File: config.mk
export PLATFORM = asap7
export DESIGN_NAME = step_sequencer_flat
export DESIGN_NICKNAME = d
export VERILOG_FILES = /design/src/rtl/step_sequencer_if.sv /design/src/rtl/step_sequencer.sv /design/src/flat_wrapper.sv
export SDC_FILE = /design/constraint.sdc
export NUM_CORES = 1
export LEC_CHECK = 0
export ABC_CLOCK_PERIOD_IN_PS = 570
export BUFFER_PORTS_ARGS = -buffer_cell BUFx2_ASAP7_75t_R
export CORE_MARGIN = 1.5
export CORE_UTILIZATION = 40
export CORNER = BC
export CTS_CLUSTER_SIZE = 28
export DETAILED_ROUTE_END_ITERATION = 7
export GPL_TIMING_DRIVEN = 0
export SETUP_SLACK_MARGIN = 5.0
export SLEW_MARGIN = 10
export SYNTH_ARGS = -nofsm -noshare
export SYNTH_HDL_FRONTEND = slang
export SYNTH_SLANG_ARGS = --single-unit
File: constraint.sdc
# times in ps, capacitances in fF
create_clock -name clk -period 570 [get_ports clk]
set_input_delay 0 -clock clk [delete_from_list [all_inputs] [get_ports clk]]
set_output_delay 0 -clock clk [all_outputs]
set_load 2 [all_outputs]
File: src/rtl/step_sequencer_if.sv
// step_sequencer_if: pattern-write, transport controls and synth-facing outputs of step_sequencer
interface step_sequencer_if #(
  parameter int STEPS = 16,
  parameter int CNT_W = 12
);
  localparam int AW = $clog2(STEPS);
  logic             wr_en;
  logic [AW-1:0]    wr_addr;
  logic [CNT_W:0]   wr_data;
  logic             run;
  logic [7:0]       tempo;
  logic [7:0]       gate;
  logic [AW:0]      len;
  logic             trig;
  logic [CNT_W-1:0] osc_count;
  logic [AW-1:0]    step;
  logic             busy;
  modport master (
    output wr_en, wr_addr, wr_data, run, tempo, gate, len,
    input  trig, osc_count, step, busy
  );
  modport slave (
    input  wr_en, wr_addr, wr_data, run, tempo, gate, len,
    output trig, osc_count, step, busy
  );
endinterface

File: src/rtl/step_sequencer.sv
// step_sequencer: 16-step pattern player driving synth trig/osc_count; ports clk, rst (async, active-high), bus (step_sequencer_if.slave)
module step_sequencer #(
  parameter int STEPS    = 16,
  parameter int TICK_DIV = 20480,
  parameter int CNT_W    = 12
) (
  input logic            clk,
  input logic            rst,
  step_sequencer_if.slave bus
);
  localparam int AW = $clog2(STEPS);
  localparam int LW = AW + 1;
  localparam int PW = TICK_DIV > 1 ? $clog2(TICK_DIV) : 1;
  localparam logic [PW-1:0] PMAX = PW'(TICK_DIV - 1);
  typedef enum logic {IDLE, PLAY} state_t;
  state_t           state_q, state_d;
  logic [CNT_W:0]   mem_q [STEPS];
  logic [PW-1:0]    pre_q, pre_d;
  logic [7:0]       tick_q, tick_d;
  logic [AW-1:0]    step_q, step_d, nxt;
  logic [CNT_W-1:0] osc_q, osc_d;
  logic             note_q, note_d, trig_q, trig_d;
  logic [7:0]       t_eff, t_m1;
  logic [LW-1:0]    l_eff, inc;
  logic             last, load;
  always_comb begin
    t_eff   = bus.tempo == 8'd0 ? 8'd1 : bus.tempo;
    t_m1    = t_eff - 8'd1;
    l_eff   = (bus.len == '0 || bus.len > LW'(STEPS)) ? LW'(STEPS) : bus.len;
    inc     = LW'(step_q) + LW'(1);
    nxt     = inc >= l_eff ? '0 : inc[AW-1:0];
    // tick_q can exceed t_m1 after tempo is lowered mid-step; >= ends that step at once
    last    = tick_q >= t_m1 && pre_q == PMAX;
    state_d = state_q;
    pre_d   = pre_q;
    tick_d  = tick_q;
    step_d  = step_q;
    load    = 1'b0;
    if (state_q == IDLE) begin
      if (bus.run) begin
        state_d = PLAY;
        pre_d   = '0;
        tick_d  = '0;
        step_d  = '0;
        load    = 1'b1;
      end
    end else if (!bus.run) begin
      state_d = IDLE;
    end else begin
      pre_d  = pre_q == PMAX ? '0 : pre_q + PW'(1);
      tick_d = last ? 8'd0 : pre_q == PMAX ? tick_q + 8'd1 : tick_q;
      step_d = last ? nxt : step_q;
      load   = last;
    end
    osc_d  = load ? mem_q[step_d][CNT_W-1:0] : osc_q;
    note_d = load ? mem_q[step_d][CNT_W] : note_q;
    // trig for the upcoming cycle: within gate and never on the step's final cycle
    trig_d = state_d == PLAY && note_d && tick_d < bus.gate &&
             (tick_d < t_m1 || (tick_d == t_m1 && pre_d != PMAX));
  end
  always_ff @(posedge clk or posedge rst) begin
    if (rst) begin
      state_q <= IDLE;
      pre_q   <= '0;
      tick_q  <= '0;
      step_q  <= '0;
      osc_q   <= '0;
      note_q  <= 1'b0;
      trig_q  <= 1'b0;
      for (int i = 0; i < STEPS; i++) mem_q[i] <= '0;
    end else begin
      state_q <= state_d;
      pre_q   <= pre_d;
      tick_q  <= tick_d;
      step_q  <= step_d;
      osc_q   <= osc_d;
      note_q  <= note_d;
      trig_q  <= trig_d;
      if (bus.wr_en) mem_q[bus.wr_addr] <= bus.wr_data;
    end
  end
  assign bus.trig      = trig_q;
  assign bus.osc_count = osc_q;
  assign bus.step      = step_q;
  assign bus.busy      = state_q == PLAY;
endmodule

File: src/flat_wrapper.sv
// flat-port wrapper written by rule: the top's interface ports become plain ports
module step_sequencer_flat 
#(
  parameter int STEPS    = 16,
  parameter int TICK_DIV = 20480,
  parameter int CNT_W    = 12
)
  (clk, rst, bus_wr_en, bus_wr_addr, bus_wr_data, bus_run, bus_tempo, bus_gate, bus_len, bus_trig, bus_osc_count, bus_step, bus_busy);
  step_sequencer_if #(.STEPS(STEPS), .CNT_W(CNT_W)) bus_i ();
  input logic clk;
  input logic rst;
  input wire logic [$bits(bus_i.wr_en)-1:0] bus_wr_en;
  input wire logic [$bits(bus_i.wr_addr)-1:0] bus_wr_addr;
  input wire logic [$bits(bus_i.wr_data)-1:0] bus_wr_data;
  input wire logic [$bits(bus_i.run)-1:0] bus_run;
  input wire logic [$bits(bus_i.tempo)-1:0] bus_tempo;
  input wire logic [$bits(bus_i.gate)-1:0] bus_gate;
  input wire logic [$bits(bus_i.len)-1:0] bus_len;
  output wire logic [$bits(bus_i.trig)-1:0] bus_trig;
  output wire logic [$bits(bus_i.osc_count)-1:0] bus_osc_count;
  output wire logic [$bits(bus_i.step)-1:0] bus_step;
  output wire logic [$bits(bus_i.busy)-1:0] bus_busy;
  assign bus_i.wr_en = bus_wr_en;
  assign bus_i.wr_addr = bus_wr_addr;
  assign bus_i.wr_data = bus_wr_data;
  assign bus_i.run = bus_run;
  assign bus_i.tempo = bus_tempo;
  assign bus_i.gate = bus_gate;
  assign bus_i.len = bus_len;
  assign bus_trig = bus_i.trig;
  assign bus_osc_count = bus_i.osc_count;
  assign bus_step = bus_i.step;
  assign bus_busy = bus_i.busy;
  step_sequencer #(.STEPS(STEPS), .TICK_DIV(TICK_DIV), .CNT_W(CNT_W)) u_core (.clk(clk), .rst(rst), .bus(bus_i));
endmodule
File: asap7_excerpts/config.mk
# Excerpt of asap7/config.mk
# The design's config.mk overrides what is set with ?=.
export DONT_USE_CELLS          = *x1p*_ASAP7* *xp*_ASAP7*
export DONT_USE_CELLS          += SDF* ICG*
export IO_PLACER_H             ?= M4
export IO_PLACER_V             ?= M5
export MIN_ROUTING_LAYER       ?= M2
export MIN_CLK_ROUTING_LAYER   ?= M4
export MAX_ROUTING_LAYER       ?= M7
File: asap7_excerpts/tech.lef
# Excerpt of asap7/lef/asap7_tech_1x_201209.lef
LAYER M1
  TYPE ROUTING ;
  DIRECTION VERTICAL ;
  PITCH 0.036 ;
  WIDTH 0.018 ;
END M1
LAYER M2
  TYPE ROUTING ;
  DIRECTION HORIZONTAL ;
  WIDTH 0.018 ;
  PITCH 0.045 0.036 ;
END M2
LAYER M3
  TYPE ROUTING ;
  DIRECTION VERTICAL ;
  PITCH 0.036 ;
  WIDTH 0.018 ;
END M3
LAYER M4
  TYPE ROUTING ;
  DIRECTION HORIZONTAL ;
  PITCH 0.048 ;
  WIDTH 0.024 ;
END M4
LAYER M5
  TYPE ROUTING ;
  DIRECTION VERTICAL ;
  PITCH 0.048 ;
  WIDTH 0.024 ;
END M5
LAYER M6
  TYPE ROUTING ;
  DIRECTION HORIZONTAL ;
  PITCH 0.064 ;
  WIDTH 0.032 ;
END M6
LAYER M7
  TYPE ROUTING ;
  DIRECTION VERTICAL ;
  PITCH 0.064 ;
  WIDTH 0.032 ;
  TYPE ROUTING ;
  DIRECTION VERTICAL ;
END M7
# Excerpt of asap7/lef/asap7sc7p5t_28_R_1x_220121a.lef
SITE asap7sc7p5t
  CLASS CORE ;
  SIZE 0.054 BY 0.270 ;
END asap7sc7p5t
File: asap7_excerpts/setRC.tcl
# Excerpt of asap7/setRC.tcl
# kohm/um and fF/um, for estimates until the routed wires are extracted.
set_layer_rc -layer M2 -resistance 4.62311E-02 -capacitance 1.84542E-01
set_layer_rc -layer M3 -resistance 3.63251E-02 -capacitance 1.53955E-01
set_layer_rc -layer M4 -resistance 2.03083E-02 -capacitance 1.89434E-01
set_layer_rc -layer M5 -resistance 1.93005E-02 -capacitance 1.71593E-01
set_layer_rc -layer M6 -resistance 1.18619E-02 -capacitance 1.76146E-01
set_layer_rc -layer M7 -resistance 1.25311E-02 -capacitance 1.47030E-01
set_wire_rc -signal -resistance 3.23151E-02 -capacitance 1.73323E-01
set_wire_rc -clock -resistance 5.13971E-02 -capacitance 1.44549E-01
File: asap7_excerpts/cells.lib
/* An excerpt, not the whole library; the values are those that the flow read. It holds, for a
   selection of cell families, the type with the most instances after synthesis of the first run. It
   also covers part of the worst setup path after synthesis of the first run. Some of that path's
   arcs have their delay table, with only the index points near the path's slews and loads. Of an
   arc's conditions, only those that set its delay on the path are kept. Units and nominal
   conditions, the same in each file, are given once. Everything else is left out. */
/* asap7/lib/NLDM/asap7sc7p5t_AO_RVT_FF_nldm_211120.lib.gz */
library (asap7sc7p5t_AO_RVT_FF_nldm_211120) {
  delay_model : table_lookup;
  capacitive_load_unit (1,ff);
  leakage_power_unit : "1pW";
  time_unit : "1ps";
  voltage_unit : "1V";
  input_threshold_pct_fall : 50;
  input_threshold_pct_rise : 50;
  nom_temperature : 0;
  nom_voltage : 0.77;
  output_threshold_pct_fall : 50;
  output_threshold_pct_rise : 50;
  slew_lower_threshold_pct_fall : 10;
  slew_lower_threshold_pct_rise : 10;
  slew_upper_threshold_pct_fall : 90;
  slew_upper_threshold_pct_rise : 90;
  operating_conditions (PVT_0P77V_0C) {
    process : 1;
    temperature : 0;
    voltage : 0.77;
  }
  lu_table_template (delay_template_7x7_x1) {
    variable_1 : input_net_transition;
    variable_2 : total_output_net_capacitance;
  }
  cell (AO21x1_ASAP7_75t_R) {
    area : 0.08748;
    pin (Y) {
      direction : output;
      function : "(A1 * A2) + (B)";
      timing () {
        related_pin : "A2";
        timing_sense : positive_unate;
        timing_type : combinational;
        cell_rise (delay_template_7x7_x1) {
          index_1 ("10, 20");
          index_2 ("0.72, 1.44");
          values ( \
            "13.773, 16.0403", \
            "15.9433, 18.2661" \
          );
        }
      }
    }
    pin (A1) {
      direction : input;
      capacitance : 0.620008;
      rise_capacitance : 0.620008;
      fall_capacitance : 0.611597;
    }
    pin (A2) {
      direction : input;
      capacitance : 0.634173;
      rise_capacitance : 0.634173;
      fall_capacitance : 0.634001;
    }
    pin (B) {
      direction : input;
      capacitance : 0.634463;
      rise_capacitance : 0.626818;
      fall_capacitance : 0.634463;
    }
  }
}
/* asap7/lib/NLDM/asap7sc7p5t_INVBUF_RVT_FF_nldm_220122.lib.gz */
library (asap7sc7p5t_INVBUF_RVT_FF_nldm_211120) {
  lu_table_template (delay_template_7x7_x1) {
    variable_1 : input_net_transition;
    variable_2 : total_output_net_capacitance;
  }
  cell (BUFx2_ASAP7_75t_R) {
    area : 0.0729;
    leakage_power () {
      value : 86.9786;
    }
    pin (Y) {
      direction : output;
      function : "A";
    }
    pin (A) {
      direction : input;
      capacitance : 0.577042;
      rise_capacitance : 0.577042;
      fall_capacitance : 0.576706;
    }
  }
  cell (BUFx3_ASAP7_75t_R) {
    area : 0.08748;
    pin (Y) {
      direction : output;
      function : "A";
      timing () {
        related_pin : "A";
        timing_sense : positive_unate;
        timing_type : combinational;
        cell_fall (delay_template_7x7_x1) {
          index_1 ("10, 20, 40, 80");
          index_2 ("2.88, 5.76, 11.52, 23.04");
          values ( \
            "15.4008, 18.1104, 22.91, 31.9999", \
            "18.4813, 21.196, 26.0084, 35.091", \
            "23.1935, 26.0286, 30.9357, 40.0614", \
            "29.7985, 32.795, 37.8172, 47.0131" \
          );
        }
      }
    }
    pin (A) {
      direction : input;
      capacitance : 0.693513;
      rise_capacitance : 0.693366;
      fall_capacitance : 0.693513;
    }
  }
  cell (INVx1_ASAP7_75t_R) {
    area : 0.04374;
    leakage_power () {
      value : 32.6162;
    }
    pin (Y) {
      direction : output;
      function : "!A";
    }
    pin (A) {
      direction : input;
      capacitance : 0.683716;
      rise_capacitance : 0.683678;
      fall_capacitance : 0.683716;
    }
  }
}
/* asap7/lib/NLDM/asap7sc7p5t_OA_RVT_FF_nldm_211120.lib.gz */
library (asap7sc7p5t_OA_RVT_FF_nldm_211120) {
  lu_table_template (delay_template_7x7_x1) {
    variable_1 : input_net_transition;
    variable_2 : total_output_net_capacitance;
  }
  cell (OA21x2_ASAP7_75t_R) {
    area : 0.10206;
    leakage_power () {
      value : 118.393;
    }
    pin (Y) {
      direction : output;
      function : "(A1 * B) + (A2 * B)";
    }
    pin (A1) {
      direction : input;
      capacitance : 0.618357;
      rise_capacitance : 0.61012;
      fall_capacitance : 0.618357;
    }
    pin (A2) {
      direction : input;
      capacitance : 0.64849;
      rise_capacitance : 0.64849;
      fall_capacitance : 0.648421;
    }
    pin (B) {
      direction : input;
      capacitance : 0.636321;
      rise_capacitance : 0.636321;
      fall_capacitance : 0.629252;
    }
  }
  cell (OA22x2_ASAP7_75t_R) {
    area : 0.1458;
    pin (Y) {
      direction : output;
      function : "(A1 * B1) + (A1 * B2) + (A2 * B1) + (A2 * B2)";
      timing () {
        related_pin : "B1";
        timing_sense : positive_unate;
        timing_type : combinational;
        when : "(A1 * !A2 * !B2)";
        cell_rise (delay_template_7x7_x1) {
          index_1 ("5, 10, 20");
          index_2 ("1.44, 2.88, 5.76");
          values ( \
            "16.8608, 19.4098, 23.8008", \
            "17.8633, 20.4267, 24.8035", \
            "19.8307, 22.3707, 26.731" \
          );
        }
      }
    }
    pin (A1) {
      direction : input;
      capacitance : 0.610814;
      rise_capacitance : 0.603169;
      fall_capacitance : 0.610814;
    }
    pin (A2) {
      direction : input;
      capacitance : 0.649591;
      rise_capacitance : 0.649288;
      fall_capacitance : 0.649591;
    }
    pin (B1) {
      direction : input;
      capacitance : 0.563203;
      rise_capacitance : 0.563203;
      fall_capacitance : 0.562858;
    }
    pin (B2) {
      direction : input;
      capacitance : 0.618206;
      rise_capacitance : 0.618206;
      fall_capacitance : 0.611621;
    }
  }
}
/* asap7/lib/NLDM/asap7sc7p5t_SIMPLE_RVT_FF_nldm_211120.lib.gz */
library (asap7sc7p5t_SIMPLE_RVT_FF_nldm_250407) {
  lu_table_template (delay_template_7x7) {
    variable_1 : input_net_transition;
    variable_2 : total_output_net_capacitance;
  }
  cell (NAND2x1_ASAP7_75t_R) {
    area : 0.08748;
    cell_leakage_power : 73.0228;
    leakage_power () {
      value : 73.0228;
    }
    pin (Y) {
      direction : output;
      function : "(!A) + (!B)";
    }
    pin (A) {
      direction : input;
      capacitance : 1.07898;
      rise_capacitance : 1.07898;
      fall_capacitance : 1.04531;
    }
    pin (B) {
      direction : input;
      capacitance : 1.08055;
      rise_capacitance : 1.07894;
      fall_capacitance : 1.08055;
    }
  }
  cell (NOR3x1_ASAP7_75t_R) {
    area : 0.16038;
    pin (Y) {
      direction : output;
      function : "(!A * !B * !C)";
      timing () {
        related_pin : "A";
        timing_sense : negative_unate;
        timing_type : combinational;
        cell_rise (delay_template_7x7) {
          index_1 ("5, 10");
          index_2 ("2.88, 5.76");
          values ( \
            "12.4378, 19.9998", \
            "13.8058, 21.4021" \
          );
        }
      }
    }
    pin (A) {
      direction : input;
      capacitance : 1.43523;
      rise_capacitance : 1.43523;
      fall_capacitance : 1.43052;
    }
    pin (B) {
      direction : input;
      capacitance : 1.39649;
      rise_capacitance : 1.34722;
      fall_capacitance : 1.39649;
    }
    pin (C) {
      direction : input;
      capacitance : 1.3572;
      rise_capacitance : 1.30257;
      fall_capacitance : 1.3572;
    }
  }
  cell (OR2x2_ASAP7_75t_R) {
    area : 0.08748;
    pin (Y) {
      direction : output;
      function : "(A) + (B)";
      timing () {
        related_pin : "A";
        timing_sense : positive_unate;
        timing_type : combinational;
        cell_rise (delay_template_7x7) {
          index_1 ("5, 10");
          index_2 ("1.44, 2.88, 5.76");
          values ( \
            "14.2837, 16.639, 20.7911", \
            "15.8444, 18.1936, 22.3534" \
          );
        }
      }
    }
    pin (A) {
      direction : input;
      capacitance : 0.574119;
      rise_capacitance : 0.561511;
      fall_capacitance : 0.574119;
    }
    pin (B) {
      direction : input;
      capacitance : 0.572042;
      rise_capacitance : 0.572042;
      fall_capacitance : 0.571471;
    }
  }
}
/* asap7/lib/NLDM/asap7sc7p5t_SEQ_RVT_FF_nldm_220123.lib */
library (asap7sc7p5t_SEQ_RVT_FF_nldm_220123) {
  lu_table_template (delay_template_7x7) {
    variable_1 : input_net_transition;
    variable_2 : total_output_net_capacitance;
  }
  cell (DFFASRHQNx1_ASAP7_75t_R) {
    area : 0.37908;
    leakage_power () {
      value : 190.671;
    }
    pin (QN) {
      direction : output;
      function : "IQN";
      timing () {
        related_pin : "CLK";
        timing_sense : non_unate;
        timing_type : rising_edge;
        cell_fall (delay_template_7x7) {
          index_1 ("5, 10");
          index_2 ("2.88, 5.76, 11.52");
          values ( \
            "46.7566, 56.3899, 71.9257", \
            "48.2945, 57.9249, 73.4601" \
          );
        }
      }
    }
    pin (CLK) {
      direction : input;
      capacitance : 0.503152;
      rise_capacitance : 0.503152;
      fall_capacitance : 0.502958;
    }
    pin (D) {
      direction : input;
      capacitance : 0.623429;
      rise_capacitance : 0.623429;
      fall_capacitance : 0.620511;
    }
    pin (RESETN) {
      direction : input;
      capacitance : 0.802909;
      rise_capacitance : 0.802909;
      fall_capacitance : 0.800303;
    }
    pin (SETN) {
      direction : input;
      capacitance : 1.16446;
      rise_capacitance : 1.16211;
      fall_capacitance : 1.16446;
    }
    ff (IQN,IQNN) {
      clear : "!SETN";
      clocked_on : "CLK";
      next_state : "!D";
      preset : "!RESETN";
    }
  }
}
Cells and area after synthesis of the first run, for the excerpt's cell types
- cells by type (library cell ; number ; area (um2)):
    NAND2x1 ; 277 ; 24.232
    DFFASRHQNx1 ; 250 ; 94.770
    OA21x2 ; 248 ; 25.311
    INVx1 ; 114 ; 4.986
    BUFx2 ; 104 ; 7.582
    AO21x1 ; 92 ; 8.048
    OR2x2 ; 28 ; 2.449
    OA22x2 ; 17 ; 2.479
    BUFx3 ; 10 ; 0.875
    NOR3x1 ; 9 ; 1.443
    types not in the excerpt (30) ; 369 ; 41.232
    total ; 1518 ; 213.407

Slew, load and delay along the worst setup path after synthesis of the first run
Ideal clock, no wire load.
- path type: register to register
- clock arrival at the launching flip-flop: 0.0 ps
- arc by arc (library cell ; timing arc ; edge in and out ; slew at the input (ps) ; fanout ; load (fF) ; arc delay (ps) ; output arrival (ps)):
    DFFASRHQNx1 ; CLK->QN ; rise->fall ; 0.0 ; 6 ; 4.05 ; 49.1 ; 49.1
    OR5x1 ; A->Y ; fall->fall ; 32.4 ; 4 ; 3.21 ; 40.8 ; 89.9
    OR2x2 ; B->Y ; fall->fall ; 24.4 ; 2 ; 2.08 ; 22.8 ; 112.8
    NOR3x1 ; A->Y ; fall->rise ; 9.9 ; 7 ; 4.27 ; 17.4 ; 130.2
    OA211x2 ; C->Y ; rise->rise ; 32.7 ; 1 ; 0.44 ; 21.6 ; 151.9
    OA211x2 ; B->Y ; rise->rise ; 7.4 ; 1 ; 1.33 ; 20.3 ; 172.1
    BUFx6f ; A->Y ; rise->rise ; 9.9 ; 7 ; 6.20 ; 14.6 ; 186.8
    OR2x2 ; A->Y ; rise->rise ; 9.6 ; 3 ; 2.16 ; 16.9 ; 203.6
    AOI211x1 ; A1->Y ; rise->fall ; 10.2 ; 6 ; 4.32 ; 26.9 ; 230.5
    BUFx3 ; A->Y ; fall->fall ; 48.0 ; 10 ; 7.43 ; 28.8 ; 259.3
    BUFx6f ; A->Y ; fall->fall ; 16.6 ; 10 ; 10.03 ; 19.1 ; 278.4
    BUFx3 ; A->Y ; fall->fall ; 12.1 ; 10 ; 10.90 ; 23.0 ; 301.4
    AOI21x1 ; A2->Y ; fall->rise ; 21.0 ; 1 ; 0.63 ; 10.4 ; 311.9
    AO21x1 ; A2->Y ; rise->rise ; 11.8 ; 1 ; 0.45 ; 13.3 ; 325.2
    AO22x1 ; A2->Y ; rise->rise ; 6.5 ; 1 ; 0.56 ; 15.9 ; 341.1
    OA22x2 ; B1->Y ; rise->rise ; 8.2 ; 1 ; 0.62 ; 16.1 ; 357.2
- data arrival time: 357.2 ps
- required time: 555.3 ps
- setup slack: 198.2 ps

==> impl_metrics.env, run 1 <==
export IMPL_worstMarginPinSlew_ps=130.3
export IMPL_core_um2=529.2
export IMPL_status="finished, final reports clean"
export IMPL_via_per_inst=7.720
export IMPL_port_buffers=52
export IMPL_cts_root_buf="BUFx8"
export IMPL_critPathLaunchType="flop"
export IMPL_routabilityCongestion=0.5883
export IMPL_worstPathMaxFanout=10
export IMPL_fp_row_count=85
export IMPL_cts_sinks=250
export IMPL_clk_path_buf_depth=3
export IMPL_wl_per_cell_um=2.720
export IMPL_m2_length_um=2292
export IMPL_finalCriticalPeriod_ps=440.8
export IMPL_cp_data_arrival_time_ps=489
export IMPL_crit_type="reg2reg"
export IMPL_crit_required_ps=618
export IMPL_grt_start_max_net_pins=54
export IMPL_wl_m3_um=2780
export IMPL_drc=0
export IMPL_die_w_um=26.10
export IMPL_final_area_um2=246.9
export IMPL_ys_warn_count=1
export IMPL_finClkSkew_ps=6.621
export IMPL_critPathBufInv=4
export IMPL_insertion_delay_ps=65
export IMPL_netlist_top_cells_count="277 x NAND2x1, 250 x DFFASRHQNx1, 248 x OA21x2, 114 x INVx1, 104 x BUFx2"
export IMPL_dr_first_iter_drc_count=420
export IMPL_timing_final_crit_share_pct=77.33
export IMPL_routed_wl_um=5722
export IMPL_p_clk_share_pct=22.9
export IMPL_maxCapViolCount=0
export IMPL_diodes=0
export IMPL_finalWorstSetupSlack_ps=129.2
export IMPL_initial_utilization_pct=40.33
export IMPL_synthArstFlopShare_pct=100.0
export IMPL_layout_drive_gt1_share_pct=38.06
export IMPL_rsz0062_at_grt="false"
export IMPL_grt_pass1_vias=14150
export IMPL_finalHoldViolations=0
export IMPL_grt_pass1_wl_um=8446
export IMPL_cts_made_buffers=15
export IMPL_p_int_mw=1.531
export IMPL_area_growth_pct=15.69
export IMPL_yosysTopAreaCellShare_pct=44.41
export IMPL_n_fill_cell=2788
export IMPL_dpl_hpwl_um=4121
export IMPL_vias=16240
export IMPL_fmax_mhz=2269
export IMPL_power_density_mw_per_mm2=9163
export IMPL_place_area_um2=234.7
export IMPL_ctsHtreeMaxLevel=1
export IMPL_synthFlopType="DFFASRHQNx1"
export IMPL_wl_m4_um=578
export IMPL_drtPass1Iterations=4
export IMPL_netlist_area_um2=213.4
export IMPL_seqPwrFrac_pct=39.2
export IMPL_cp_slowest_cell="DFFASRHQNx1"
export IMPL_yosysTopAreaCell="DFFASRHQNx1"
export IMPL_synth_distinct_cells=40
export IMPL_combPwrFrac_pct=37.9
export IMPL_slew_headroom_pct=59.29
export IMPL_ant_nets=0
export IMPL_synth_most_common_cell="NAND2x1"
export IMPL_cts_resized=0
export IMPL_critPathMaxStageDelay_ps=55
export IMPL_synth_cells=1518
export IMPL_clk_pin_slew_ps=14
export IMPL_finalPower_mw=2.262
export IMPL_synth_area_top_cells="DFFASRHQNx1 44%, OA21x2 12%, NAND2x1 11%"
export IMPL_postSynthAreaPerCell_um2=0.1406
export IMPL_place_ws_ps=137.8
export IMPL_drv_slew=0
export IMPL_setup_violations=0
export IMPL_nets=1969
export IMPL_pin_count=60
export IMPL_ys_seq_area_share_pct=44.41
export IMPL_leakage_nw=130.4
export IMPL_ir_drop_uv=2611
export IMPL_tritoncts="done"
export IMPL_cts_setup_buffers=0
export IMPL_fp_dieArea_um2=681.1
export IMPL_fp_dieH_um=26.10
export IMPL_ys_ff_latch=250
export IMPL_track_usage_pct=9.934
export IMPL_end_kind="flop"
export IMPL_power_switching_uw=730.9
export IMPL_hold_class="in2reg"
export IMPL_grt_overflow=0
export IMPL_switching_share_pct=32.31
export IMPL_worstPathCellList="OR5x1 > OR2x2 > NOR3x1 > OA211x2 > OA211x2 > BUFx6f > OR2x2 > AOI211x1 > BUFx3 > BUFx6f > BUFx3 > AOI21x1 > AO21x1 > AO22x1 > OA22x2"
export IMPL_path_delay_family="compound AO/OA/AOI/OAI gates"
[registers in the layout, summed over array words and instances (netlist names)]
name                  count
u_core.bus.busy           1
u_core.pre_q             15
u_core.mem_q            208
u_core.bus.step           4
u_core.bus.osc_count     12
u_core.bus.trig           1
u_core.note_q             1
u_core.tick_q             8
[cells in the final DEF, fill, tap and decap left out, types with 19 or more instances in the layout]
master,instances
OR3x1,42
AOI21x1,28
AND2x2,66
TIEHIx1,250
OA21x2,248
DFFASRHQNx1,250
OA211x2,63
AO221x1,27
INVx1,113
NAND2x1,277
BUFx2,242
AO21x1,92
OR4x1,19
OR2x2,28
[timing repair]
action | in CTS | in global routing
hold buffers | 86 | 0
endpoints found under the hold margin | 268 | 0
setup endpoints to repair | 0 | 0
[path summary, 6_finish.rpt]
path / start / end / slack, ps / cells past startpoint
worst min-delay path: bus_wr_en / u_core.mem_q[25] / 2 / 6
worst max-delay path: u_core.pre_q[0] / u_core.bus.osc_count[5] / 129 / 15
worst max register to register: u_core.pre_q[0] / u_core.bus.osc_count[5] / 129 / 15
worst min register to register: u_core.note_q / u_core.note_q / 47 / 2
max in group asynchronous: rst / u_core.mem_q[39] / 500 / 7
min in group asynchronous: rst / u_core.pre_q[3] / 10 / 7
[per-stage QoR]
| step | instances | setup TNS (ps) | hold slack [ps] | utilization, % |
|---|---|---|---|---|
| after floorplan | 1767 | 0 | -9.972 | - |
| after global placement | 1989 | -15508 | 11.00 | 44.04 |
| final | 2104 | 0 | 2.452 | 46.65 |
| after global routing | 2104 | 0 | 1.897 | 46.65 |
| after detailed placement | 1994 | 0 | 11.14 | 44.35 |
| after CTS | 2104 | 0 | 0.1100 | 46.65 |
[power groups by stage]
stage,clock (mW),combinational (mW),sequential (mW)
after floorplan,0,0.697,0.907
after global placement,0,0.823,0.924
after detailed placement,0,0.832,0.901
after CTS,0.524,0.855,0.888
after global routing,0.540,0.894,0.895
final,0.518,0.856,0.888
[tightest hold or removal path, delay by kind of cell]
kind	cells	cell delay [ps]
AND/OR/NAND/NOR	3	40
buffers and inverters	2	26
AO/OA/AOI/OAI	1	12
[metal layers]
metal  vias to the layer above  track usage [%]  share of wire, %
M3                         970            19.98                49
M4                          56            1.860                10
M1                        5759                -                 -
M5                           0            1.165               1.2
M2                        9458            25.38                40
M6                           0                0                 0
M7                           -                0                 0
[area by class of cell]
class                   count  area [um2]  area share (%)
clock buffers              22       5.774           2.339
inverters                 116       5.147           2.085
well taps                 170       4.957           2.008
plain buffers             122       9.564           3.874
multi-input cells        1029       103.9           42.09
clock inverters             2      0.1604         0.06496
tie cells                 250       10.94           4.429
repair buffers            143       11.66           4.725
flip-flops and latches    250       94.77           38.39
[cells by family after synthesis]
group / after synthesis / share of synthesized area [%]
AO/OA/AOI/OAI: 518 / 26.69
XOR/XNOR: 7 / 0.5261
adder cells (fa/ha/maj): 4 / 0.2460
buffers and inverters: 238 / 6.880
flip-flops: 250 / 44.41
other: 1 / 0.02050
AND/OR/NAND/NOR: 500 / 21.23
(Power assumes the default switching activity.)
==> inputs of run 2 (changes only) <==
Settings changed: ABC_CLOCK_PERIOD_IN_PS 570 to 400.
Clock period 570 ps to 400 ps, I/O delays scaled along.
==> impl_metrics.env, run 2 (synthesis gave the netlist of run 1 again) <==
export IMPL_track_usage_pct=10.03
export IMPL_fp_dieArea_um2=681.1
export IMPL_status="finished, final reports clean"
export IMPL_finalWorstSetupSlack_ps=10.42
export IMPL_via_per_inst=7.689
export IMPL_n_fill_cell=2749
export IMPL_finalHoldViolations=0
export IMPL_tritoncts="done"
export IMPL_diodes=0
export IMPL_worstPathMaxFanout=10
export IMPL_power_density_mw_per_mm2=12960
export IMPL_vias=16390
export IMPL_worstMarginPinSlew_ps=214.8
export IMPL_rr_startpoint="u_core.pre_q[1]"
export IMPL_final_cell_mix="277 x NAND2x1, 250 x DFFASRHQNx1, 250 x TIEHIx1"
export IMPL_fp_row_count=85
export IMPL_m2_usage_pct=25.65
export IMPL_hold_class="in2reg"
export IMPL_maxCapViolCount=0
export IMPL_hold_slack_ps=1.752
export IMPL_use_m3_pct=19.94
export IMPL_setup_violations=0
export IMPL_area_growth_pct=17.06
export IMPL_drc=0
export IMPL_clk_path_buf_depth=3
export IMPL_crit_required_ps=450
export IMPL_ant_nets=0
export IMPL_rsz0062_at_grt="true"
export IMPL_crit_path_start="u_core.pre_q[1]"
export IMPL_multiInputGateArea_um2=104.3
export IMPL_timing_final_crit_share_pct=97.40
export IMPL_hp_start="bus_wr_data[1]"
export IMPL_fp_dieH_um=26.10
export IMPL_place_ws_ps=-27.66
export IMPL_routed_wl_um=5765
export IMPL_finalCoreUtilization_pct=47.21
export IMPL_dpl_hpwl_um=4111
export IMPL_layout_drive_gt1_share_pct=39.45
export IMPL_nets=1997
export IMPL_grt_start_max_net_pins=76
export IMPL_initial_utilization_pct=40.33
export IMPL_largest_reg_flops=208
export IMPL_grt_overflow=0
export IMPL_cp_data_arrival_time_ps=439
export IMPL_drv_slew=0
export IMPL_port_buffers=52
export IMPL_finalPower_mw=3.237
export IMPL_wl_per_cell_um=2.704
export IMPL_die_w_um=26.10
export IMPL_grt_pass1_vias=14260
export IMPL_dr_first_iter_drc_count=416
export IMPL_final_common_cell="NAND2x1"
export IMPL_pin_count=60
export IMPL_fmax_mhz=2567
export IMPL_grtUsagem4_pct=2.002
export IMPL_insertion_delay_ps=65
export IMPL_finalCriticalPeriod_ps=389.6
export IMPL_cts_root_buf="BUFx8"
export IMPL_cts_made_buffers=15
export IMPL_grt_pass1_wl_um=8535
export IMPL_routabilityCongestion=0.5845
export IMPL_leakage_nw=134.4
export IMPL_drtPass1Iterations=3
export IMPL_core_um2=529.2
export IMPL_end_kind="flop"
export IMPL_regArea_um2=94.77
export IMPL_slew_headroom_pct=32.87
export IMPL_grt_busiest_layer="M2"
export IMPL_cts_sinks=250
export IMPL_crit_type="reg2reg"
export IMPL_ir_drop_uv=4396
export IMPL_clk_pin_slew_ps=14
export IMPL_finClkSkew_ps=5.352
export IMPL_ctsHtreeMaxLevel=1
export IMPL_largest_register="u_core.mem_q"
export IMPL_critPathLaunchType="flop"
## run 2: layout make-up
cell class                      count  area share (%)
Tie cell                          250           4.377
Tap cell                          170           1.984
Clock buffer                       19           2.031
Timing Repair Buffer              171           5.492
Sequential cell                   250           37.94
Multi-Input combinational cell   1029           41.77
Buffer                            122           4.138
Clock inverter                      5          0.1693
Inverter                          116           2.101
## run 2: path summary, 6_finish.rpt
| check | to | slack [ps] | cells past startpoint |
|---|---|---|---|
| hold / removal | u_core.mem_q[157] | 2 | 5 |
| max in group asynchronous | u_core.mem_q[193] | 212 | 8 |
| setup / recovery | u_core.bus.osc_count[5] | 10 | 17 |
| min in group asynchronous | u_core.pre_q[3] | 9 | 6 |
| hold reg to reg | u_core.bus.trig | 47 | 2 |
| setup reg to reg | u_core.bus.osc_count[5] | 10 | 17 |
## run 2: metrics by stage
step           instances  area, um2  setup TNS, ps
2_1_floorplan       1767      224.3              0
3_3_place_gp        1989      233.1         -305.8
3_5_place_dp        1992      234.1         -294.5
4_1_cts             2120      248.0              0
5_1_grt             2132      249.8              0
6_report            2132      249.8              0
## run 2: what timing repair did
action                                  in CTS  in global routing
gates resized for setup                     15                 21
hold buffers                                89                  0
endpoints found under the setup margin      14                 14
gates cloned                                 0                  2
hold endpoints to repair                   318                  0
setup buffers                               15                 10
pin swaps                                    1                  8
## run 2: per-layer routing
layer | wire [um] | vias to the layer above | share of wire, %
M1 | - | 5813 | -
M2 | 2262 | 9471 | 39
M3 | 2774 | 1053 | 48
M4 | 642 | 57 | 11
M5 | 86 | 0 | 1.5
M6 | 0 | 0 | 0
M7 | 0 | - | 0
## run 2: worst max-delay path: stages (launching register included)
cell,delay (ps)
DFFASRHQNx1,50
OR5x1,34
OR2x2,23
NOR3x2,15
OA211x2,23
OA211x2,21
BUFx6f,15
OR4x1,15
AND3x1,20
BUFx6f,15
INVx3,7
BUFx6f,17
BUFx6f,17
AO221x1,27
NAND2x1,13
OA21x2,17
AO21x1,18
OA22x2,17
## run 2: report_power, final
part	internal, mW	switching [mW]
registers	1.13	0.136
logic	0.682	0.587
clock network	0.360	0.344
total	2.17	1.07
==> inputs of run 3 (changes only) <==
Settings changed: CORE_UTILIZATION 40 to 45, PLACE_DENSITY from default to 0.66.
==> impl_metrics.env, run 3 (synthesis gave the netlist of run 1 again) <==
export IMPL_status="finished, final reports clean"
export IMPL_reg2reg_depth=17
export IMPL_wl_per_cell_um=2.646
export IMPL_cts_sinks=250
export IMPL_worstPathCellList="BUFx6f > OR2x2 > AO31x2 > AND5x1 > AND4x1 > OA211x2 > BUFx6f > OR4x1 > AND3x1 > BUFx6f > INVx3 > BUFx6f > BUFx2 > OA211x2 > OR3x1 > AO21x1 > OA22x2"
export IMPL_regToRegSetupSlack_ps=8
export IMPL_die_w_um=24.78
export IMPL_tritoncts="done"
export IMPL_cts_root_buf="BUFx8"
export IMPL_vias=16280
export IMPL_timing_final_crit_share_pct=97.91
export IMPL_port_buffers=52
export IMPL_routed_wl_um=5597
export IMPL_track_usage_pct=10.69
export IMPL_rr_startpoint="u_core.tick_q[4]"
export IMPL_crit_type="reg2reg"
export IMPL_grt_pass1_wl_um=8316
export IMPL_rr_endpoint="u_core.bus.osc_count[3]"
export IMPL_crit_required_ps=461
export IMPL_worst_path_most_repeated_cell="BUFx6f"
export IMPL_routabilityCongestion=0.5922
export IMPL_finClkSkew_ps=8.826
export IMPL_ir_drop_uv=7050
export IMPL_layout_drive_gt1_share_pct=39.34
export IMPL_grtUsagem4_pct=2.497
export IMPL_power_density_mw_per_mm2=13070
export IMPL_ant_nets=0
export IMPL_fp_row_count=80
export IMPL_fmax_mhz=2553
export IMPL_grt_overflow=0
export IMPL_slew_headroom_pct=41.57
export IMPL_rsz0062_at_grt="true"
export IMPL_pin_count=60
export IMPL_critPathBufInv=6
export IMPL_path_delay_family="simple AND/OR/NAND/NOR gates"
export IMPL_diodes=0
export IMPL_clk_pin_slew_ps=12
export IMPL_nets=1990
export IMPL_drv_slew=0
export IMPL_cp_slowest_cell="DFFASRHQNx1"
export IMPL_largest_register="u_core.mem_q"
export IMPL_finalHoldViolations=0
export IMPL_cts_made_buffers=15
export IMPL_area_growth_pct=16.77
export IMPL_setup_tns_ps=0
export IMPL_final_area_um2=249.2
export IMPL_critPathMaxStageDelay_ps=42
export IMPL_m2_usage_pct=25.42
export IMPL_drtPass1Iterations=4
export IMPL_ctsHtreeMaxLevel=1
export IMPL_leakage_nw=133.7
export IMPL_largest_reg_flops=208
export IMPL_grt_start_max_net_pins=88
export IMPL_end_kind="flop"
export IMPL_insertion_delay_ps=69
export IMPL_via_per_inst=7.696
export IMPL_final_common_cell="NAND2x1"
export IMPL_dr_first_iter_drc_count=442
export IMPL_core_um2=470.1
export IMPL_fp_dieArea_um2=613.9
export IMPL_hold_slack_ps=0.6403
export IMPL_setup_violations=0
export IMPL_dpl_hpwl_um=3877
export IMPL_place_area_um2=233.8
export IMPL_fp_dieH_um=24.78
export IMPL_cp_data_arrival_time_ps=452
export IMPL_critPathLaunchType="flop"
export IMPL_grt_busiest_layer="M2"
export IMPL_final_cell_mix="277 x NAND2x1, 250 x DFFASRHQNx1, 250 x TIEHIx1"
export IMPL_finalCriticalPeriod_ps=391.6
export IMPL_n_fill_cell=2488
export IMPL_grt_pass1_vias=14350
export IMPL_drc=0
export IMPL_maxCapViolCount=0
export IMPL_finalCoreUtilization_pct=53.01
export IMPL_worstMarginPinSlew_ps=187.0
export IMPL_clk_path_buf_depth=3
export IMPL_initial_utilization_pct=45.40
export IMPL_worstPathMaxFanout=10
export IMPL_hold_class="in2async"
export IMPL_use_m3_pct=22.71
[run 3: changes by cell type in the layout (fill, tap and decap cells not counted), sizes merged]
cell,delta
INV,-3
BUF,-4
[run 3: how the worst max path moves through the flow]
stage / end / cells past startpoint / from / slack, ps
floorplan: u_core.bus.osc_count[0] / 15 / u_core.pre_q[0] / 28
global placement: u_core.bus.osc_count[4] / 15 / u_core.pre_q[0] / -24
detailed placement: u_core.bus.osc_count[4] / 15 / u_core.pre_q[0] / -24
CTS: u_core.bus.osc_count[4] / 17 / u_core.tick_q[4] / 5
global route: u_core.bus.osc_count[4] / 18 / u_core.tick_q[4] / 4
finish: u_core.bus.osc_count[3] / 17 / u_core.tick_q[4] / 8
[run 3: repair_timing]
action | in CTS | in global routing
endpoints found under the setup margin | 14 | 14
hold endpoints to repair | 326 | 0
pin swaps | 2 | 2
setup buffers | 9 | 7
resized for setup | 15 | 18
hold buffers | 94 | 0
[run 3: final cells by class]
class,count,area [um2],area share (%)
buffer,121,10.22,4.101
tap,160,4.666,1.872
multi-input combinational,1029,104.4,41.89
clock inverter,2,0.2479,0.09946
inverter,116,5.234,2.100
tie,250,10.94,4.388
timing repair buffer,165,13.06,5.242
clock buffer,22,5.672,2.276
sequential,250,94.77,38.03
[run 3: where the power goes]
group	leakage (nW)	switching [mW]	internal [mW]
registers	30.5	0.139	1.13
clock network	5.77	0.342	0.400
logic	97.5	0.576	0.672
[run 3: worst register-to-register path: stages (launching register included)]
cell and delay, ps:
DFFASRHQNx1 42, BUFx6f 18, OR2x2 19, AO31x2 16, AND5x1 30, AND4x1 27, OA211x2 22, BUFx6f 15
OR4x1 16, AND3x1 21, BUFx6f 15, INVx3 8, BUFx6f 17, BUFx2 27, OA211x2 27, OR3x1 22
AO21x1 23, OA22x2 23
[run 3: layer usage]
layer / wire length, um / part of all wire (%)
M7: 0 / 0
M6: 2 / 0.036
M5: 98 / 1.8
M4: 616 / 11
M3: 2859 / 51
M2: 2020 / 36
[run 3: through the flow]
stage / cells / worst slack [ps] / power, mW
floorplan: 1767 / 28.20 / 2.274
global placement: 1979 / -23.82 / 2.465
detailed placement: 1982 / -24.17 / 2.460
CTS: 2109 / 5.490 / 3.237
global route: 2115 / 4.015 / 3.343
finish: 2115 / 8.359 / 3.257
